### src/rtl/btn_conditioner_if.sv
// Front-panel button bundle: raw buttons in, conditioned levels/pulses and key code out.
// The master side is the conditioner; the slave side is the panel/consumer.
interface btn_conditioner_if;
    logic [15:0] i_btns_raw;
    logic [15:0] o_btns;
    logic [15:0] o_press;
    logic [15:0] o_release;
    logic        o_key_valid;
    logic [3:0]  o_key_code;

    modport master (
        input  i_btns_raw,
        output o_btns, o_press, o_release, o_key_valid, o_key_code
    );

    modport slave (
        output i_btns_raw,
        input  o_btns, o_press, o_release, o_key_valid, o_key_code
    );
endinterface

### src/rtl/btn_conditioner.sv
// 16-button synchroniser, debouncer, edge detector and auto-repeat with a priority key code.
// Level change visible DEBOUNCE_MS+2 edges after a stable raw edge; no backpressure, pulses are one cycle.
module btn_conditioner #(
    parameter int unsigned DEBOUNCE_MS  = 20,
    parameter int unsigned REPEAT_DELAY = 500,
    parameter int unsigned REPEAT_RATE  = 100,
    parameter logic [15:0] REPEAT_EN    = 16'h0000
) (
    input  logic             clk_1kHz,
    input  logic             resetn,
    btn_conditioner_if.master bus
);

    localparam logic [7:0] DEB_LAST  = 8'(DEBOUNCE_MS - 1);
    localparam logic [9:0] DLY_LAST  = 10'(REPEAT_DELAY - 1);
    localparam logic [9:0] RATE_LAST = 10'(REPEAT_RATE - 1);

    logic [15:0] sync1, sync2, level, press_q, rel_q, rpt;
    logic [7:0]  deb_cnt  [16];
    logic [9:0]  hold_cnt [16];

    logic [15:0] accept, rise, fall, rep_hit, rpt_nxt;
    logic [7:0]  deb_nxt  [16];
    logic [9:0]  hold_nxt [16];
    logic [3:0]  key_code;

    always_comb begin
        accept  = '0;
        rise    = '0;
        fall    = '0;
        rep_hit = '0;
        rpt_nxt = '0;
        for (int i = 0; i < 16; i++) begin
            deb_nxt[i]  = '0;
            hold_nxt[i] = '0;
            accept[i]   = (sync2[i] != level[i]) && (deb_cnt[i] == DEB_LAST);
            if ((sync2[i] != level[i]) && !accept[i])
                deb_nxt[i] = deb_cnt[i] + 8'd1;
            rise[i] = accept[i] & sync2[i];
            fall[i] = accept[i] & ~sync2[i];
            // A release in this cycle suppresses a repeat that would land on the same edge.
            rep_hit[i] = REPEAT_EN[i] & level[i] & ~fall[i] &
                         (rpt[i] ? (hold_cnt[i] == RATE_LAST) : (hold_cnt[i] == DLY_LAST));
            if (REPEAT_EN[i] && level[i] && !fall[i]) begin
                if (rep_hit[i]) begin
                    rpt_nxt[i] = 1'b1;
                end else begin
                    hold_nxt[i] = hold_cnt[i] + 10'd1;
                    rpt_nxt[i]  = rpt[i];
                end
            end
        end
    end

    always_ff @(posedge clk_1kHz or negedge resetn) begin
        if (!resetn) begin
            sync1   <= '0;
            sync2   <= '0;
            level   <= '0;
            press_q <= '0;
            rel_q   <= '0;
            rpt     <= '0;
            for (int i = 0; i < 16; i++) begin
                deb_cnt[i]  <= '0;
                hold_cnt[i] <= '0;
            end
        end else begin
            sync1   <= bus.i_btns_raw;
            sync2   <= sync1;
            level   <= level ^ accept;
            press_q <= rise | rep_hit;
            rel_q   <= fall;
            rpt     <= rpt_nxt;
            for (int i = 0; i < 16; i++) begin
                deb_cnt[i]  <= deb_nxt[i];
                hold_cnt[i] <= hold_nxt[i];
            end
        end
    end

    // Scan downwards so the lowest set index is the last one written.
    always_comb begin
        key_code = '0;
        for (int i = 15; i >= 0; i--) begin
            if (press_q[i])
                key_code = 4'(i);
        end
    end

    assign bus.o_btns      = level;
    assign bus.o_press     = press_q;
    assign bus.o_release   = rel_q;
    assign bus.o_key_valid = |press_q;
    assign bus.o_key_code  = key_code;

endmodule

### src/flat_wrapper.sv
// flat-port wrapper written by rule: the top's interface ports become plain ports
module btn_conditioner_flat 
#(
    parameter int unsigned DEBOUNCE_MS  = 20,
    parameter int unsigned REPEAT_DELAY = 500,
    parameter int unsigned REPEAT_RATE  = 100,
    parameter logic [15:0] REPEAT_EN    = 16'h0000
)
  (clk_1kHz, resetn, bus_i_btns_raw, bus_o_btns, bus_o_press, bus_o_release, bus_o_key_valid, bus_o_key_code);
  btn_conditioner_if bus_i ();
  input  logic clk_1kHz;
  input  logic resetn;
  input wire logic [$bits(bus_i.i_btns_raw)-1:0] bus_i_btns_raw;
  output wire logic [$bits(bus_i.o_btns)-1:0] bus_o_btns;
  output wire logic [$bits(bus_i.o_press)-1:0] bus_o_press;
  output wire logic [$bits(bus_i.o_release)-1:0] bus_o_release;
  output wire logic [$bits(bus_i.o_key_valid)-1:0] bus_o_key_valid;
  output wire logic [$bits(bus_i.o_key_code)-1:0] bus_o_key_code;
  assign bus_i.i_btns_raw = bus_i_btns_raw;
  assign bus_o_btns = bus_i.o_btns;
  assign bus_o_press = bus_i.o_press;
  assign bus_o_release = bus_i.o_release;
  assign bus_o_key_valid = bus_i.o_key_valid;
  assign bus_o_key_code = bus_i.o_key_code;
  btn_conditioner #(.DEBOUNCE_MS(DEBOUNCE_MS), .REPEAT_DELAY(REPEAT_DELAY), .REPEAT_RATE(REPEAT_RATE), .REPEAT_EN(REPEAT_EN)) u_core (.clk_1kHz(clk_1kHz), .resetn(resetn), .bus(bus_i));
endmodule
### config.mk
export PLATFORM = asap7
export DESIGN_NAME = btn_conditioner_flat
export DESIGN_NICKNAME = d
export VERILOG_FILES = /design/src/rtl/btn_conditioner_if.sv /design/src/rtl/btn_conditioner.sv /design/src/flat_wrapper.sv
export SDC_FILE = /design/constraint.sdc
export NUM_CORES = 1
export LEC_CHECK = 0
export ABC_CLOCK_PERIOD_IN_PS = 300
export BUFFER_PORTS_ARGS = -buffer_cell BUFx2_ASAP7_75t_R
export CAP_MARGIN = 20
export CORE_ASPECT_RATIO = 1.75
export CORE_MARGIN = 1
export CORE_UTILIZATION = 51
export CORNER = TC
export DETAILED_ROUTE_END_ITERATION = 6
export PLACE_DENSITY_LB_ADDON = 0.15
export SLEW_MARGIN = 5
export SYNTH_ARGS = -nofsm -noshare
export SYNTH_HDL_FRONTEND = slang
export SYNTH_SLANG_ARGS = --single-unit
### constraint.sdc
# times in ps, capacitances in fF
create_clock -name clk_1kHz -period 300 [get_ports clk_1kHz]
set_clock_uncertainty 5 [all_clocks]
set_input_delay 30 -clock clk_1kHz [delete_from_list [all_inputs] [get_ports clk_1kHz]]
set_output_delay 30 -clock clk_1kHz [all_outputs]
set_load 10 [all_outputs]
==> impl_metrics.ini, run 1 <==
[synth]
netlist_instances = 796
syn_area_per_cell_um2 = 0.166
post_synth_num_cell_types = 21
postSynthRegisterBits = 208
synth_area_leaders = DFFASRHQNx1_ASAP7_75t_R 60%, AND3x1_ASAP7_75t_R 7.4%, NAND2x1_ASAP7_75t_R 5.3%, XNOR2x2_ASAP7_75t_R 3.6%, INVx1_ASAP7_75t_R 3.3%
ys_warn_count = 1
mappedNetlistArea_um2 = 132
yosysSeqAreaShare = 0.596
post_synthesis_cell_type_with_the_largest_combined_area = DFFASRHQNx1_ASAP7_75t_R
synth_top_area_share = 0.596

[sta]
final-hold-violation-count = 0
final.min_clock_period_ps = 360
fin_worst_hold_slack_ps = 4.08
final-max-slew-violation-count = 0
timing.final.ws_setup_ps = -60.5
final.period_utilization = 1.20
maxSlewHeadroom = 0.321
tightestPinTransition_ps = 217
rsz_0062_raised_after_global_routing = true
setup_violations = 5
max_freq_mhz = 2770

[clock_network]
ctsLongestPathBuffers = 3
cts_buffers = 23
cts_tree = built
clk_latency_ps = 96
ctsRootBufferMaster = BUFx4_ASAP7_75t_R
worst_setup_hold_path_clk_slew_ps = 16
htree_levels = 1
clkSinkCount = 208

[layout]
nFillCells = 1350
nNetsFinal = 1249
layout-drive-gt1-share = 0.299
multi_input_comb_area_um2 = 49.1
areaGrowthSynthToFinish_pct = 26.2
antenna_cells_inserted = 0
most-common-layout-cells = 208 x DFFASRHQNx1_ASAP7_75t_R, 208 x TIEHIx1_ASAP7_75t_R, 158 x BUFx2_ASAP7_75t_R
register_area_um2 = 78.8
finalNonFillerCells = 1397

[critical_path]
critical_path.reg2reg.startpoint = u_core.deb_cnt[0]
timing.critical_path.cells = INVx2, OA211x2, OA211x2, OR3x1, AO32x1, BUFx6f
critical_path.most_common_cell = OA211x2_ASAP7_75t_R
max_stage_delay_ps = 66
worst-endpoint-required_ps = 265
crit_family = compound AO/OA/AOI/OAI gates
critical_path.n_buffers_inverters = 2
crit_path_start_kind = flop
critical_path.startpoint = u_core.bus.o_press[15]
worst_path_max_delay_cell = DFFASRHQNx1_ASAP7_75t_R
worstSetupPathType = flop to output pin
cp.arrival_ps = 325
critical_path_peak_fanout = 3
end_kind = output pin
r2r_setup_slack_ps = 18

[detailed_routing]
drt_first_iter_violations = 207
post_drt_via_cell_ratio = 6.03
detailroute.wirelength.m4_um = 180
detail-route-antenna-nets = 0
m2Wirelength_um = 768
detail_route.first_pass.iterations = 4
drc = 0
dr_total_vias = 8428
wl_m3_um = 1190
drt-wirelength-per-cell_um = 1.57
wirelength_um = 2200

[place]
numPlacedInstances = 1272
dp_hpwl_um = 1520
place.gp.congestion = 0.589
port_buffers = 70

[global_routing]
first_global_vias = 8111
grt_usage = 0.0836
global_route.overflow_total = 0
grt_first_pass_wirelength_um = 3680
grt_start_max_net_pins = 48

[min_path]
min-delay-path-class = primary input to asynchronous set/reset pin

[floorplan]
core_region_area_um2 = 255
chipWidth_um = 14.2
pin_count = 71
initial_core_util = 0.519
chipHeight_um = 23.3
placement_rows = 78
die_area_um2 = 330

[pwr]
power.internal_uw = 879
power-per-cell-area_nw_per_um2 = 7460
leakage_uw = 0.117
power.net_switching_uw = 367
clkPwrFrac = 0.444
swShare = 0.294
vdd.ir_drop.worst_mv = 2.71
seq_power_share = 0.435
combPwrFrac = 0.121

[flow_run]
max_capacitance_violation_count = 0

[outcome]
violations = negative setup slack
status = finished, violations left
-- metal layers --
layer,global-route usage,vias up,part of all wire
M1,-,3276,-
M5,0.0219,2,0.027
M4,0.0236,50,0.082
M3,0.186,298,0.54
M7,0,-,0
M6,0,0,0
M2,0.176,4802,0.35
-- power groups by stage --
stage / logic [uW] / clock network (uW) / registers [uW]
3_3_place_gp: 131 / 0 / 554
4_1_cts: 150 / 565 / 542
5_1_grt: 160 / 589 / 543
2_1_floorplan: 70.7 / 0 / 566
3_5_place_dp: 132 / 0 / 554
6_report: 151 / 553 / 542
-- synth_stat cells (all sizes together) --
library cell,count
XOR2,20
XNOR2,30
DFFASRHQN,208
AO21,1
OR3,47
NAND2,80
INV,99
AO32,1
AND4,37
OR2,17
OAI22,1
OAI21,18
OR4,17
AND3,112
OA21,18
OA211,4
AOI21,1
TIEHI,1
NOR2,45
AND2,39
-- repair_timing --
item	4_1_cts	5_1_grt
setup endpoints to repair	5	5
gates resized for setup	18	0
hold buffers	84	0
setup buffers	5	1
pin swaps	10	2
gates cloned	0	0
hold endpoints to repair	68	0
-- kinds of logic after synthesis --
kind of cell    after synthesis  share of synthesized area
compound gates               44                     0.0368
xor+xnor                     50                     0.0606
buf+inv                      99                     0.0327
flops                       208                      0.596
other cells                   1                   0.000331
simple gates                394                      0.274
-- area by class of cell --
type | count | share of cell area
Inverter | 99 | 0.0263
Clock buffer | 34 | 0.0282
Multi-Input combinational cell | 488 | 0.294
Clock inverter | 1 | 0.000437
Sequential cell | 208 | 0.472
Tie cell | 208 | 0.0545
Tap cell | 156 | 0.0272
Timing Repair Buffer | 203 | 0.0971
-- tightest hold or removal path, cell delays in order --
cell and delay (ps):
BUFx2_ASAP7_75t_R 13, BUFx2_ASAP7_75t_R 15, BUFx2_ASAP7_75t_R 16, BUFx5_ASAP7_75t_R 26
BUFx3_ASAP7_75t_R 33
-- through the flow --
stage	TNS, ps	total power, uW	area (um2)	setup slack [ps]	utilization
6_report	-183	1250	167	-60.5	0.655
5_1_grt	-248	1290	167	-72.2	0.655
4_1_cts	-202	1260	167	-64.4	0.655
3_5_place_dp	0	686	155	25.3	0.609
3_3_place_gp	0	685	155	26.3	0.609
2_1_floorplan	0	637	141	11.9	-
-- sequential cells by signal (all words and copies together), names as in the netlist --
| register | count |
|---|---|
| u_core.bus.o_press | 16 |
| u_core.bus.o_btns | 16 |
| u_core.deb_cnt | 128 |
| u_core.sync1 | 16 |
| u_core.sync2 | 16 |
| u_core.bus.o_release | 16 |
-- worst paths after layout --
check / to / cells past startpoint
max in group asynchronous: u_core.bus.o_btns[3] / 5
min in group clk_1kHz: u_core.sync1[8] / 6
max: bus_o_key_code[1] / 6
min: u_core.deb_cnt[7] / 5
min reg2reg: u_core.sync2[2] / 1
max reg2reg: u_core.deb_cnt[7] / 5
No activity file was read; power rests on OpenSTA's default activity.
==> run 2: changes to the inputs <==
--- a/config.mk
+++ b/config.mk
@@ -14,6 +14,7 @@
 export CORNER = TC
 export DETAILED_ROUTE_END_ITERATION = 6
 export PLACE_DENSITY_LB_ADDON = 0.15
+export SKIP_CTS_REPAIR_TIMING = 1
 export SLEW_MARGIN = 5
 export SYNTH_ARGS = -nofsm -noshare
 export SYNTH_HDL_FRONTEND = slang
==> impl_metrics.ini, run 2 (same netlist as run 1, synthesis figures left out) <==
[sta]
final-max-slew-violation-count = 0
fin_worst_hold_slack_ps = 14.4
final.setup.tns_ps = -205
maxSlewHeadroom = 0.322
tightestPinTransition_ps = 217
final-hold-violation-count = 0
timing.final.ws_setup_ps = -60.9
rsz_0062_raised_after_global_routing = true
setup_violations = 5
final.min_clock_period_ps = 361
max_freq_mhz = 2770
final.period_utilization = 1.20

[critical_path]
worstSetupPathType = flop to output pin
worst-endpoint-required_ps = 265
crit_family = compound AO/OA/AOI/OAI gates
critical_path.most_common_cell = OA211x2_ASAP7_75t_R
critical_path_peak_fanout = 4
cp.arrival_ps = 326
crit_path_start_kind = flop
critical_path.endpoint = bus_o_key_code[1]
end_kind = output pin
rr_endpoint = u_core.deb_cnt[7]
critical_path.n_buffers_inverters = 1
timing.critical_path.cells = OA211x2, OA211x2, OR3x1, AO32x1, BUFx6f
r2r_setup_slack_ps = 19
critical_path.reg2reg.startpoint = u_core.deb_cnt[0]
cp_num_cells = 5
critical_path.startpoint = u_core.bus.o_press[13]
r2r_cells = 5
worst_path_max_delay_cell = DFFASRHQNx1_ASAP7_75t_R
max_stage_delay_ps = 67

[detailed_routing]
wirelength_um = 2210
detailroute.wirelength.m4_um = 169
post_drt_via_cell_ratio = 6.03
detail_route.first_pass.iterations = 4
drt_first_iter_violations = 186
wl_m3_um = 1200
dr_total_vias = 8410
m2Wirelength_um = 782
drc = 0
detail-route-antenna-nets = 0
drt-wirelength-per-cell_um = 1.58

[layout]
finalNonFillerCells = 1395
antenna_cells_inserted = 0
largest_register_ff_count = 128
most-common-layout-cells = 208 x DFFASRHQNx1_ASAP7_75t_R, 208 x TIEHIx1_ASAP7_75t_R, 160 x BUFx2_ASAP7_75t_R
areaGrowthSynthToFinish_pct = 26.1
registers.top_by_ff_count = u_core.deb_cnt
layout-drive-gt1-share = 0.298
nNetsFinal = 1247

[floorplan]
placement_rows = 78
pin_count = 71
initial_core_util = 0.519
chipHeight_um = 23.3
die_area_um2 = 330
core_region_area_um2 = 255
chipWidth_um = 14.2

[global_routing]
grt_start_max_net_pins = 53
grt_usage = 0.0797
grt_first_pass_wirelength_um = 3510
first_global_vias = 7688
global_route.overflow_total = 0

[clock_network]
worst_setup_hold_path_clk_slew_ps = 16
ctsRootBufferMaster = BUFx4_ASAP7_75t_R
clkSinkCount = 208
cts_tree = built
ctsLongestPathBuffers = 3
htree_levels = 1
cts_buffers = 23
clk_latency_ps = 96

[outcome]
status = finished, violations left
violations = negative setup slack

[place]
dpl_worst_slack_ps = 25.3
place.gp.congestion = 0.589
dp_hpwl_um = 1520
numPlacedInstances = 1272
port_buffers = 70

[pwr]
leakage_uw = 0.116
vdd.ir_drop.worst_mv = 2.71
power-per-cell-area_nw_per_um2 = 7470

[flow_run]
max_capacitance_violation_count = 0

[min_path]
min-delay-path-class = primary input to flop
run 2: cell types whose count changed in the layout (fill, tap and decap cells not counted):
cell | before | now
BUFx3_ASAP7_75t_R | 45 | 41
BUFx2_ASAP7_75t_R | 158 | 160
run 2: area by class of cell:
| class | count | area, um2 |
|---|---|---|
| fill | 1368 | 88.0 |
| sequential | 208 | 78.8 |
| multi-input combinational | 488 | 49.1 |
| timing repair buffer | 201 | 16.0 |
| tie | 208 | 9.10 |
| clock buffer | 34 | 4.71 |
| tap | 156 | 4.55 |
| inverter | 99 | 4.39 |
| clock inverter | 1 | 0.0729 |
run 2: stage by stage:
stage          total power (uW)   util  instance area, um2
6_report                   1250  0.655                 167
5_1_grt                    1290  0.655                 167
4_1_cts                    1240  0.628                 160
3_5_place_dp                686  0.609                 155
3_3_place_gp                685  0.609                 155
2_1_floorplan               637      -                 141
run 2: routing by layer:
| metal | share of wire | global-route usage |
|---|---|---|
| M2 | 0.35 | 0.170 |
| M3 | 0.54 | 0.175 |
| M4 | 0.077 | 0.0235 |
| M5 | 0.027 | 0.0216 |
| M6 | 0 | 0 |
| M7 | 0 | 0 |
run 2: worst reg2reg max path, stage delays in order, from the launching register on:
cell and delay [ps]:
DFFASRHQNx1_ASAP7_75t_R 80, OR4x1_ASAP7_75t_R 55, OR2x2_ASAP7_75t_R 33, OR3x1_ASAP7_75t_R 35, XOR2x2_ASAP7_75t_R 37, AND2x4_ASAP7_75t_R 18
run 2: worst min-delay path by stage:
stage,start,endpoint,slack [ps],cells past startpoint
after global routing,bus_i_btns_raw[4],u_core.sync1[4],8,6
final,bus_i_btns_raw[0],u_core.sync1[0],14,6
after CTS,bus_i_btns_raw[15],u_core.sync1[15],-75,1
after global placement,bus_i_btns_raw[13],u_core.sync1[13],30,1
after detailed placement,bus_i_btns_raw[1],u_core.sync1[1],30,1
after floorplan,resetn,u_core.bus.o_btns[0],4,0
run 2: where the power goes:
group          switching, uW  leakage [uW]  internal, uW
Combinational           84.1        0.0790          67.2
Clock                    265       0.00613           287
Sequential              17.2        0.0312           525
==> run 3: changes to the inputs <==
--- a/config.mk
+++ b/config.mk
@@ -8,10 +8,13 @@
 export ABC_CLOCK_PERIOD_IN_PS = 300
 export BUFFER_PORTS_ARGS = -buffer_cell BUFx2_ASAP7_75t_R
 export CAP_MARGIN = 20
+export CELL_PAD_IN_SITES_DETAIL_PLACEMENT = 0
+export CELL_PAD_IN_SITES_GLOBAL_PLACEMENT = 2
 export CORE_ASPECT_RATIO = 1.75
 export CORE_MARGIN = 1
-export CORE_UTILIZATION = 51
+export CORE_UTILIZATION = 43
 export CORNER = TC
+export CTS_CLUSTER_SIZE = 14
 export DETAILED_ROUTE_END_ITERATION = 6
 export PLACE_DENSITY_LB_ADDON = 0.15
 export SKIP_CTS_REPAIR_TIMING = 1
==> impl_metrics.ini, run 3 (same netlist as run 1, synthesis figures left out) <==
[min_path]
min-delay-path-class = primary input to flop
hold_path_end = u_core.sync1[1]
min-delay-start = bus_i_btns_raw[1]
number_of_cells_traversed_by_the_worst_hold_path = 5

[layout]
areaGrowthSynthToFinish_pct = 26.8
most-common-layout-cells = 208 x DFFASRHQNx1_ASAP7_75t_R, 208 x TIEHIx1_ASAP7_75t_R, 131 x BUFx2_ASAP7_75t_R
layout-drive-gt1-share = 0.282
antenna_cells_inserted = 0
nFillCells = 1642
finalCoreUtilization = 0.552
finalNonFillerCells = 1385
nNetsFinal = 1233
registers.top_by_ff_count = u_core.deb_cnt
largest_register_ff_count = 128

[detailed_routing]
wirelength_um = 2270
drc = 0
dr_total_vias = 8227
drt_first_iter_violations = 104
drt-wirelength-per-cell_um = 1.64
detail-route-antenna-nets = 0
post_drt_via_cell_ratio = 5.94
detail_route.first_pass.iterations = 3

[floorplan]
die_area_um2 = 385
chipHeight_um = 25.2
pin_count = 71
placement_rows = 85
core_region_area_um2 = 304
chipWidth_um = 15.3
initial_core_util = 0.436

[pwr]
leakage_uw = 0.120
vdd.ir_drop.worst_mv = 3.18
power-per-cell-area_nw_per_um2 = 8300

[sta]
final.period_utilization = 1.16
final-hold-violation-count = 0
setup_violations = 5
rsz_0062_raised_after_global_routing = true
final-max-slew-violation-count = 0
maxSlewHeadroom = 0.607
tightestPinTransition_ps = 126
max_freq_mhz = 2870
timing.final.ws_setup_ps = -48.9
final.min_clock_period_ps = 349
final.setup.tns_ps = -126

[critical_path]
crit_path_start_kind = flop
critical_path.reg2reg.startpoint = u_core.deb_cnt[90]
cp.arrival_ps = 314
worstSetupPathType = flop to output pin
timing.critical_path.cells = INVx2, OA211x2, OA211x2, OR3x1, AO32x1, BUFx6f
r2r_cells = 5
critical_path.startpoint = u_core.bus.o_press[15]
r2r_setup_slack_ps = 28
critical_path.most_common_cell = OA211x2_ASAP7_75t_R
rr_endpoint = u_core.deb_cnt[95]
worst_path_max_delay_cell = DFFASRHQNx1_ASAP7_75t_R
worst-endpoint-required_ps = 265
end_kind = output pin
max_stage_delay_ps = 66
critical_path_peak_fanout = 3

[clock_network]
ctsRootBufferMaster = BUFx8_ASAP7_75t_R
htree_levels = 1
clkSinkCount = 208
clk_latency_ps = 84
worst_setup_hold_path_clk_slew_ps = 14
cts_tree = built
cts_buffers = 18
ctsLongestPathBuffers = 3

[place]
port_buffers = 70
numPlacedInstances = 1292
dpl_worst_slack_ps = 30.6
place.gp.congestion = 0.541
dp_hpwl_um = 1650

[global_routing]
grt_first_pass_wirelength_um = 3650
global_route.overflow_total = 0
grt_usage = 0.0712
first_global_vias = 7709
grt_start_max_net_pins = 60

[outcome]
status = finished, violations left
violations = negative setup slack

[flow_run]
max_capacitance_violation_count = 0
## run 3: cell count changes in the layout (fill, tap and decap cells not counted), sizes merged
cell  previous run  this run
BUF            235       212
INV            100        99
## run 3: report_power, final
group / leakage (uW) / total, uW / internal [uW] / switching [uW]
registers: 0.0312 / 544 / 527 / 16.5
logic: 0.0794 / 150 / 65.5 / 84.0
clock network: 0.00914 / 698 / 408 / 290
total: 0.120 / 1390 / 1000 / 390
## run 3: worst max-delay path by stage
stage | end | slack (ps) | cells past startpoint
floorplan | bus_o_key_code[1] | 12 | 5
global placement | bus_o_key_code[1] | 33 | 6
detailed placement | u_core.deb_cnt[7] | 31 | 5
CTS | bus_o_key_code[1] | -60 | 6
global route | bus_o_key_code[1] | -59 | 6
finish | bus_o_key_code[1] | -49 | 6
## run 3: worst max-delay path, delay by kind of cell, from the launching register on
family | cells | cell delay, ps
flip-flops | 1 | 66
AND/OR/NAND/NOR | 1 | 28
AO/OA/AOI/OAI | 3 | 99
buffers and inverters | 2 | 36
## run 3: per-stage QoR
step           total power [uW]  cell area, um2  hold slack, ps
6_report                   1390             168            9.45
5_1_grt                    1440             168            5.81
4_1_cts                    1390             162           -61.7
3_5_place_dp                688             156            30.5
3_3_place_gp                688             156            30.4
2_1_floorplan               637             141            3.84
## run 3: final cells by class
type                            count  area, um2  share of cell area
Timing Repair Buffer              192       15.5              0.0926
Tap cell                          170       4.96              0.0296
Multi-Input combinational cell    488       49.1               0.293
Tie cell                          208       9.10              0.0542
Clock buffer                       20       5.83              0.0348
Sequential cell                   208       78.8               0.470
Inverter                           99       4.37              0.0261
## run 3: per-layer routing
| layer | routed length, um | track usage |
|---|---|---|
| M7 | 0 | 0 |
| M6 | 0 | 0 |
| M5 | 54 | 0.0178 |
| M4 | 148 | 0.0191 |
| M3 | 1220 | 0.154 |
| M2 | 852 | 0.156 |
